==> src/rtl/bcd_pkg.sv <==
// Shared types and constants for the serial packed-BCD add/subtract block.
// Optional feature macro: SIGN_CORRECT_EN (adds the FIX state used to turn a
// ten's-complement subtraction result back into a magnitude).
package bcd_pkg;

    typedef logic [3:0] bcd_digit_t;

    localparam bcd_digit_t BCD_MAX  = 4'd9;
    localparam bcd_digit_t BCD_CORR = 4'd6;

`ifdef SIGN_CORRECT_EN
    typedef enum logic [1:0] {
        IDLE = 2'd0,
        RUN  = 2'd1,
        FIX  = 2'd2
    } ctrl_state_t;
`else
    typedef enum logic [1:0] {
        IDLE = 2'd0,
        RUN  = 2'd1
    } ctrl_state_t;
`endif

endpackage

==> src/rtl/bcd_digit_addsub.sv <==
// One-digit BCD adder with optional nine's complement of b, so the same
// logic serves addition, subtraction and ten's-complement-to-magnitude.
module bcd_digit_addsub
    import bcd_pkg::*;
(
    input  bcd_digit_t a,
    input  bcd_digit_t b,
    input  logic       comp,
    input  logic       cin,
    output bcd_digit_t sum,
    output logic       cout
);

    bcd_digit_t b_eff;
    logic [4:0] raw;

    // Binary add of a, (optionally complemented) b and carry, then decimal fix-up
    always_comb begin
        b_eff = comp ? (BCD_MAX - b) : b;
        raw   = {1'b0, a} + {1'b0, b_eff} + {4'b0000, cin};
        cout  = (raw > 5'd9);
        sum   = cout ? (raw[3:0] + BCD_CORR) : raw[3:0];
    end

endmodule

==> src/rtl/bcd_serial_addsub_ctrl.sv <==
// Serial packed-BCD add/subtract sequencer: one digit per clock, LSD first,
// through a single shared bcd_digit_addsub instance.
// Optional feature macro: SIGN_CORRECT_EN -- negative differences are
// re-complemented in a FIX pass and reported as magnitude with neg=1.
module bcd_serial_addsub_ctrl
    import bcd_pkg::*;
#(
    parameter int DIGITS = 4
) (
    input  logic                  clk,
    input  logic                  rst,
    input  logic                  start,
    input  logic                  mode,
    input  logic [4*DIGITS-1:0]   op_a,
    input  logic [4*DIGITS-1:0]   op_b,
    output logic                  busy,
    output logic                  done,
    output logic [4*DIGITS-1:0]   result,
    output logic                  cout,
    output logic                  neg,
    output logic                  err
);

    localparam int W  = 4 * DIGITS;
    localparam int IW = (DIGITS > 1) ? $clog2(DIGITS) : 1;
    localparam logic [IW-1:0] LAST = IW'(DIGITS - 1);

    ctrl_state_t   state;
    logic [IW-1:0] idx;
    logic          carry;
    logic [W-1:0]  a_r;
    logic [W-1:0]  b_r;
    logic          mode_r;

    bcd_digit_t    dp_a;
    bcd_digit_t    dp_b;
    logic          dp_comp;
    bcd_digit_t    dp_sum;
    logic          dp_cout;

    logic          accept;

    assign accept = (state == IDLE) && start;

    // Flags any nibble outside 0..9
    function automatic logic has_bad_digit(input logic [W-1:0] v);
        logic bad;
        bad = 1'b0;
        for (int i = 0; i < DIGITS; i++) begin
            if (v[i*4 +: 4] > BCD_MAX) bad = 1'b1;
        end
        return bad;
    endfunction

    // Select datapath operands: operand digits in RUN, stored result in FIX
    always_comb begin
        dp_a    = a_r[int'(idx)*4 +: 4];
        dp_b    = b_r[int'(idx)*4 +: 4];
        dp_comp = mode_r;
`ifdef SIGN_CORRECT_EN
        if (state == FIX) begin
            dp_a    = '0;
            dp_b    = result[int'(idx)*4 +: 4];
            dp_comp = 1'b1;
        end
`endif
    end

    bcd_digit_addsub u_digit (
        .a    (dp_a),
        .b    (dp_b),
        .comp (dp_comp),
        .cin  (carry),
        .sum  (dp_sum),
        .cout (dp_cout)
    );

    // Operand capture on an accepted start; data only, so no reset needed
    always_ff @(posedge clk) begin
        if (accept) begin
            a_r    <= op_a;
            b_r    <= op_b;
            mode_r <= mode;
        end
    end

    // Sequencer: IDLE accepts work, RUN walks digits, FIX restores magnitude
    always_ff @(posedge clk or posedge rst) begin
        if (rst) begin
            state  <= IDLE;
            idx    <= '0;
            carry  <= 1'b0;
            busy   <= 1'b0;
            done   <= 1'b0;
            result <= '0;
            cout   <= 1'b0;
            neg    <= 1'b0;
            err    <= 1'b0;
        end else begin
            done <= 1'b0;
            case (state)
                IDLE: begin
                    if (start) begin
                        err   <= has_bad_digit(op_a) | has_bad_digit(op_b);
                        idx   <= '0;
                        carry <= mode;
                        cout  <= 1'b0;
                        neg   <= 1'b0;
                        busy  <= 1'b1;
                        state <= RUN;
                    end
                end
                RUN: begin
                    result[int'(idx)*4 +: 4] <= dp_sum;
                    carry <= dp_cout;
                    if (idx == LAST) begin
                        cout <= dp_cout;
                        idx  <= '0;
`ifdef SIGN_CORRECT_EN
                        if (mode_r && !dp_cout) begin
                            carry <= 1'b1;
                            state <= FIX;
                        end else begin
                            done  <= 1'b1;
                            busy  <= 1'b0;
                            state <= IDLE;
                        end
`else
                        done  <= 1'b1;
                        busy  <= 1'b0;
                        state <= IDLE;
`endif
                    end else begin
                        idx <= idx + 1'b1;
                    end
                end
`ifdef SIGN_CORRECT_EN
                FIX: begin
                    result[int'(idx)*4 +: 4] <= dp_sum;
                    carry <= dp_cout;
                    if (idx == LAST) begin
                        idx   <= '0;
                        neg   <= 1'b1;
                        done  <= 1'b1;
                        busy  <= 1'b0;
                        state <= IDLE;
                    end else begin
                        idx <= idx + 1'b1;
                    end
                end
`endif
                default: begin
                    busy  <= 1'b0;
                    state <= IDLE;
                end
            endcase
        end
    end

endmodule

==> config.mk <==
export PLATFORM = ihp-sg13g2
export DESIGN_NAME = bcd_serial_addsub_ctrl
export DESIGN_NICKNAME = d
export VERILOG_FILES = /design/src/rtl/bcd_pkg.sv /design/src/rtl/bcd_digit_addsub.sv /design/src/rtl/bcd_serial_addsub_ctrl.sv
export SDC_FILE = /design/constraint.sdc
export NUM_CORES = 1
export LEC_CHECK = 0
export BUFFER_PORTS_ARGS = -buffer_cell sg13g2_buf_4
export CAP_MARGIN = 20
export CELL_PAD_IN_SITES_DETAIL_PLACEMENT = 1
export CELL_PAD_IN_SITES_GLOBAL_PLACEMENT = 2
export CORE_ASPECT_RATIO = 1.25
export CORE_MARGIN = 20
export CORE_UTILIZATION = 35
export CTS_CLUSTER_SIZE = 4
export DETAILED_ROUTE_END_ITERATION = 10
export PLACE_DENSITY = 0.76
export SLEW_MARGIN = 10
export SYNTH_ARGS = -nofsm -noshare
export SYNTH_HDL_FRONTEND = slang
export SYNTH_HIERARCHICAL = 1
export SYNTH_SLANG_ARGS = --single-unit
==> constraint.sdc <==
create_clock -name clk -period 3.4 [get_ports clk]
set_input_delay 0.51 -clock clk [delete_from_list [all_inputs] [get_ports clk]]
set_output_delay 0.51 -clock clk [all_outputs]
set_load 0.03 [all_outputs]
==> results.md, run 1 <==
- Run status: completed
- Initial drt markers: between 80 and 90
- Max-cap violations: 0
- Max-fanout violation count: 0
- FF-to-FF path depth: 9
- Final #Nets: 375
- RSZ-0062 raised after global routing: no
- Total Routing Usage GR: 5.33%
- Worst Hold End: b_r[1]
- Filler cells: roughly 950
- Sequential share of the synthesized area: 52.2%
- Post-DP HPWL: 8370 um
- Routed WL per cell: just under 30 um
- Total Die Area: 26,500 um^2
- Clock root buffer: buf_4
- Worst Tran Pin Value: 339 ps
- Row count: 35
- Final wirelength: 9980 um
- Worst-path clk slew: 50 ps
- Wire length on Metal2: 5810 um
- Remaining antenna violation count: 0
- Sum Neg Setup Slack: 0 ps
- Clock skew: 4.02 ps
- RR Startpoint: idx[0]
- Initial core utilization: 36.3%
- CTS H-tree depth: 3
- Placer Congestion: 0.516
- FF-to-FF setup slack: 1070 ps
- Initial antenna violation count: 0
- Metal3 wire length: about 4000 um
- CP Max Fanout: 7
- First-pass DRT Iterations: 4
- WHS Path Cells: 1
- FF+latch count, synth: 56
- Vias in the first global route: 2,264
- Worst setup EP type: flop
- DIE WIDTH: between 100 and 150 um
- Skew-Pair Late Insertion Delay: 230 ps
- CTS resizes: 0
- Cell area after synthesis: between 5000 and 6000 um^2
- Hold WC Path Type: reg -> reg
- RR Endpoint: result[7]
- Final Hold Vio Count: 0
- Worst endpoint data arrival time: 2450 ps
- DR vias: 2,055
- Syn avg cell area: 22.1 um^2
- Fraction of layout cells with a size suffix above 1: 21.7%
- Uppermost layer routed: Metal4
- Setup CP Type: reg -> reg
- Fmax: 0.429 GHz
- First-pass GRT wire length: 15,500 um
- Hold wc startpoint: b_r[1]
- TritonCTS clock tree: done
- Ports: 57
- Slew Limit Fails: 0
- Min cycle time layout: 2330 ps
- Longest Clk Path Bufs: 2
- Cts bufs inserted: 9
- CP required: 3520 ps
- Core area: ~14,000 um^2
- Multi-input gate area: between 2000 and 2500 um^2
- Clock sinks: 56
- GRT Residual Overflow: 0
- # port buffers: 55
- Finish-stage setup viols: 0
- Slew HR: 86.5%
- Synth warn: 4
- # hold bufs at CTS: 0
- Cell variety after synth: 36
- Metal4 wire len: about 98 um
- Detailed-route DRC error count: 0
- Most used DFF post-synth: dfrbpq_1
- Register area: around 2700 um^2
- Tapcells: 0
- Layout area overhead: 20.5%
- Ant diodes: 0
- Die Height: ~180 um
- Post-route clock period utilization: 68.6%
- Vias/cell: 6.10
- Post-CTS Setup Bufs: 0
- Crit start category: flop
- Largest net degree at the start of global routing: 9
- Mapped Cells: 238
registers in the layout (all words and copies together) (netlist names):
register,count
done,1
carry,1
result,16
idx,2
cout,1
b_r,16
a_r,16
err,1
dp_comp,1
busy,1
worst max-delay path by stage:
stage | startpoint | end | slack [ps] | cells past startpoint
after floorplan | idx[0] | result[9] | 1640 | 9
after detailed placement | idx[0] | result[7] | 1060 | 9
after global placement | idx[0] | result[7] | 1070 | 9
after CTS | idx[0] | result[7] | 1040 | 9
final | idx[0] | result[7] | 1070 | 9
after global routing | idx[0] | result[11] | 900 | 9
per-stage QoR:
step / hold slack [ps] / worst slack, ps / cells / cell area (um^2) / utilization (%)
after floorplan: 299 / 1640 / 270 / 5490 / -
after global placement: 309 / 1070 / 328 / 6200 / 42.8
after CTS: 329 / 1040 / 337 / 6330 / 43.7
after detailed placement: 313 / 1060 / 328 / 6200 / 42.8
final: 325 / 1070 / 337 / 6330 / 43.7
after global routing: 333 / 899 / 337 / 6330 / 43.7
synthesized netlist by cell type, types with 3 or more instances:
library cell,count,area (um^2)
xor2_1,3,43.5
dfrbpq_1,56,2740
nand4_1,11,120
mux2_1,50,907
nor2_1,7,50.8
o21ai_1,20,181
a21o_1,4,50.8
or2_1,3,27.2
nor2b_1,4,36.3
nand2_1,11,79.8
buf_8,6,142
mux4_1,8,305
a21oi_1,6,54.4
inv_1,7,38.1
nand3_1,5,45.4
xnor2_1,7,102
nor3_1,4,36.3
cells in the final DEF (no fill, tap or decap):
cell and count:
a21o_1 4, and2_1 1, xnor2_1 7, mux4_1 8
inv_1 7, a21oi_2 1, inv_2 1, tiehi 33
a22oi_1 2, a221oi_1 2, buf_1 12, nor2b_2 2
dfrbpq_1 56, nor2_2 1, nor3_1 4, and4_2 1
a21o_2 1, nor2_1 7, buf_4 64, nand3_1 5
or3_1 1, xor2_1 3, nand2b_1 2, mux2_1 50
and3_1 2, nand4_1 11, tielo 1, nand2_2 2
nor4_1 1, nand3b_1 1, o21ai_1 20, nand2_1 11
a21oi_1 6, nor2b_1 4, or2_1 3
routing by layer:
metal | up-vias | GRT usage [%]
Metal2 | 951 | 14.4
Metal5 | - | 0
Metal1 | 1084 | -
Metal4 | 0 | 0
Metal3 | 20 | 7.66
layout make-up:
class                   instances  share of cell area, %
clock buffers                   9                   2.06
repair buffers                 67                   14.0
tie cells                      34                   3.90
inverters                       8                  0.716
multi-input cells             163                   36.0
flip-flops and latches         56                   43.3
worst max-delay path, stage by stage, from the launching register on:
cell	delay, ps
dfrbpq_1	270
buf_1	330
mux4_1	410
nand2b_1	130
o21ai_1	180
nand2_1	240
and4_2	170
a22oi_1	80
nand4_1	230
mux2_1	170
cell families (layout without fill, tap and decap cells):
family	count (synthesis)	count (layout)	synth area share [%]
buf+inv	17	84	4.11
simple gates	59	59	10.6
compound gates	36	36	6.97
mux	58	58	23.1
xor+xnor	10	10	2.76
other cells	2	34	0.276
flops	56	56	52.2
Power of run 1 is left out: the tool's default activity adds up to more than one toggle a clock period on the data nets, which glitch-free logic cannot reach.
==> run 2, diff against run 1 <==
Settings changed: PLACE_DENSITY 0.76 to 0.79.
Clock period 3.4 ns to 1.9 ns, I/O delays scaled along.
==> run 2 against run 1 <==
  * Fmax increased by 28%
  * Wire length grew 3.4%
  * Cell count grew 7.4%
  * Hold slack got worse by 88 ps
  * Via count increased by 3.8%
  * First-iteration DRC count down 25%
  * Highest routed layer unchanged
  * Sequential cell count unchanged
  * Sequential share of layout area is 1.6 points lower
==> results.md, run 2 (synthesis results as in run 1) <==
- Largest net degree at the start of global routing: 9
- Core area: 14,500 um^2
- Clock skew: 3.13 ps
- Max-fanout violation count: 0
- Worst-path clk slew: 50 ps
- Routed WL per cell: 28.5 um
- Total Die Area: 26,500 um^2
- Ant diodes: 0
- Slew HR: 86.9%
- Initial antenna violation count: 0
- CP required: slightly above 2000 ps
- Min cycle time layout: 1820 ps
- CP Max Fanout: 7
- Vias/cell: approximately 6
- Remaining antenna violation count: 0
- TritonCTS clock tree: done
- Cts bufs inserted: 9
- Worst Tran Pin Value: 327 ps
- Skew-Pair Late Insertion Delay: 230 ps
- First-pass GRT wire length: 15,400 um
- Row count: 35
- Post-DP HPWL: 8420 um
- DR vias: 2,134
- Commonest non-fill, non-tap cells in the layout: buf_4, dfrbpq_1, mux2_1
- Core Util, Final: a little under half
- Initial drt markers: 63
- Final #Nets: 400
- Run status: completed
- Crit start category: flop
- Sum Neg Setup Slack: 0 ps
- Most common cell after layout, fill and taps aside: buf_4
- Max-cap violations: 0
- Fmax: 0.549 GHz
- Hold WC Path Type: in -> reg
- Post-DP Area: 6320 um^2
- Placer Congestion: between 0.5 and 0.6
- Die Height: 177 um
- Vias in the first global route: 2,290
- Final wirelength: about 10,000 um
- RSZ-0062 raised after global routing: yes
- Worst endpoint data arrival time: 1940 ps
- Final instance area: 6580 um^2
- Layout area overhead: 25.2%
- GRT Residual Overflow: 0
- Post-route clock period utilization: a little over nine tenths
- Ports: 57
- Initial core utilization: 36.3%
- Clock sinks: 56
- Total Routing Usage GR: 5.32%
- Slew Limit Fails: 0
- Longest Clk Path Bufs: 2
- Detailed-route DRC error count: 0
- Fraction of layout cells with a size suffix above 1: 23.2%
- First-pass DRT Iterations: 4
- Worst setup EP type: flop
- Setup CP Type: reg -> reg
- Biggest regs: a_r: 16 flops, b_r: 16 flops, result: 16 flops
- DIE WIDTH: about 150 um
- Tapcells: 0
- Final Hold Vio Count: 0
- Finish-stage setup viols: 0
- CTS H-tree depth: 3
- Clock root buffer: buf_4
- # port buffers: 55
## run 2: cell count changes in the layout (fill, tap and decap cells not counted), sizes merged
cell	delta
buf	+25
## run 2: per-stage QoR
step	hold WS (ps)	std cells	setup slack, ps
after global routing	205	362	-34.1
after detailed placement	312	339	34.1
after CTS	227	348	7.14
final	237	362	77.0
after floorplan	299	270	142
after global placement	310	339	70.1
## run 2: per-layer routing
layer / track usage [%] / wire length [um]
Metal2: 13.9 / 5620
Metal3: 7.81 / 4320
Metal4: 0.329 / 379
Metal5: 0 / 0
## run 2: what timing repair did
action	4_1_cts	5_1_grt
setup buffers	0	14
resized for setup	0	4
hold buffers	0	0
setup endpoints to repair	0	13
## run 2: worst paths after layout
check	startpoint	cells after the start	slack (ps)	endpoint
setup / recovery	idx[0]	9	80	result[9]
hold / removal	op_b[4]	2	240	b_r[4]
setup reg to reg	idx[0]	9	80	result[9]
hold reg to reg	result[14]	1	320	result[14]
max in group asynchronous	rst	3	1330	result[7]
min in group asynchronous	rst	2	300	result[14]
## run 2: final cells by class
cell class | instances | area, um^2
fill | 958 | 7900
sequential | 56 | 2750
multi-input combinational | 163 | 2300
timing repair buffer | 92 | 1110
tie | 34 | 247
clock buffer | 9 | 131
inverter | 8 | 45.4
## run 2: critical path, stage by stage, from the launching register on
cell	delay [ps]
dfrbpq_2	200
buf_8	90
mux4_1	250
xor2_1	180
a21o_2	190
nand3_1	150
a221oi_1	210
o21ai_1	120
o21ai_1	190
mux2_1	140
Power of run 2 is left out for the same reason.
==> run 3, diff against run 2 <==
Settings changed: CTS_BUF_LIST set to sg13g2_buf_16.
==> run 3 against run 2 <==
  * Via count grew 2.5%
  * First-iteration DRC count grew 46%
  * Non-clock buffer count is the same
  * Clock skew grew 0.95 ps
  * Wire length grew 0.90%
  * Fmax shrank 0.15%
  * Register-to-register slack is essentially flat
==> results.md, run 3 (synthesis results as in run 1) <==
- Run status: completed
- Setup CP Type: reg -> reg
- Tapcells: 0
- Non-Filler Instances: 362
- Final Hold Vio Count: 0
- Final wirelength: 10,400 um
- CTS H-tree depth: 3
- Post-DP HPWL: approximately 8400 um
- Largest net degree at the start of global routing: 9
- Clock skew: 4.08 ps
- Crit start category: flop
- Ant diodes: 0
- Finish-stage setup viols: 0
- Initial antenna violation count: 0
- Detailed-route DRC error count: 0
- Ports: between 50 and 60
- DIE WIDTH: 150 um
- Worst-path clk slew: 20 ps
- Max-cap violations: 0
- Hold WC Path Type: in -> reg
- Skew-Pair Late Insertion Delay: 160 ps
- First-pass GRT wire length: 15,600 um
- CP required: 1940 ps
- GRT Residual Overflow: 0
- Row count: 35
- Worst endpoint data arrival time: around 1900 ps
- Final #Nets: 400
- Post-route clock period utilization: 96.1%
- Longest Clk Path Bufs: 2
- Layout area overhead: 30.4%
- Slew HR: between 80 and 90%
- First-pass DRT Iterations: 4
- Total Die Area: 26,500 um^2
- Placed cell count: 339
- Initial drt markers: 92
- Worst setup EP type: flop
- Biggest regs: a_r: 16 flops, b_r: 16 flops, result: 16 flops
- Max-fanout violation count: 0
- # port buffers: 55
- Placer Congestion: 0.517
- Vias in the first global route: 2,275
- Slew Limit Fails: 0
- TritonCTS clock tree: done
- Core area: 14,500 um^2
- Total Routing Usage GR: 5.37%
- Commonest non-fill, non-tap cells in the layout: dfrbpq_1, buf_4, mux2_1
- CP Max Fanout: 8
- Worst Tran Pin Value: 330 ps
- Cts bufs inserted: 9
- Die Height: 177 um
- Fraction of layout cells with a size suffix above 1: between 20% and 30%
- Routed WL per cell: ~29 um
- Clock sinks: 56
- Fmax: 0.548 GHz
- Vias/cell: 6.04
- Min cycle time layout: 1830 ps
- DR vias: 2,188
- Initial core utilization: 36.3%
- Remaining antenna violation count: 0
- Clock root buffer: buf_16
-- run 3: through the flow --
| stage | hold slack, ps | utilization, % | setup TNS (ps) | area (um^2) | worst slack, ps |
|---|---|---|---|---|---|
| finish | 314 | 47.3 | 0 | 6850 | 74.2 |
| floorplan | 299 | - | 0 | 5490 | 142 |
| global placement | 310 | 43.6 | 0 | 6320 | 70.1 |
| global route | 296 | 47.3 | -96.0 | 6850 | -30.8 |
| detailed placement | 312 | 43.6 | 0 | 6320 | 34.1 |
| CTS | 295 | 46.5 | 0 | 6730 | 17.6 |
-- run 3: worst max-delay path, cell delays in order, from the launching register on --
cell	delay, ps
dfrbpq_1	190
buf_8	100
mux4_1	250
xor2_1	180
a21o_2	190
nand3_1	100
buf_1	110
and4_2	110
a22oi_1	90
nand4_1	140
buf_2	120
mux2_1	120
-- run 3: final cells by class --
cell class | instances | area, um^2
Fill cell | 933 | 7620
Sequential cell | 56 | 2740
Multi-Input combinational cell | 163 | 2300
Timing Repair Buffer | 92 | 1110
Clock buffer | 9 | 408
Tie cell | 34 | 247
Inverter | 8 | 45.4
-- run 3: path summary, 6_finish.rpt --
| kind | startpoint | endpoint | slack, ps | depth (start not counted) |
|---|---|---|---|---|
| max | idx[0] | result[11] | 70 | 11 |
| max reg2reg | idx[0] | result[11] | 70 | 11 |
| min | op_b[4] | b_r[4] | 310 | 2 |
| min in group asynchronous | rst | result[14] | 380 | 2 |
| max in group asynchronous | rst | result[10] | 1240 | 3 |
| min reg2reg | result[0] | result[0] | 320 | 1 |
-- run 3: what timing repair did --
action	in CTS	in global routing
resized for setup	0	4
endpoints found under the hold margin	0	0
hold buffers	0	0
setup buffers	0	14
setup endpoints to repair	0	13
-- run 3: metal layers --
metal	vias up	track usage [%]	routed length [um]
Metal3	41	7.77	4280
Metal5	-	0	0
Metal4	0	0	188
Metal1	1140	-	-
Metal2	1007	14.4	5950
Power of run 3 is left out for the same reason.
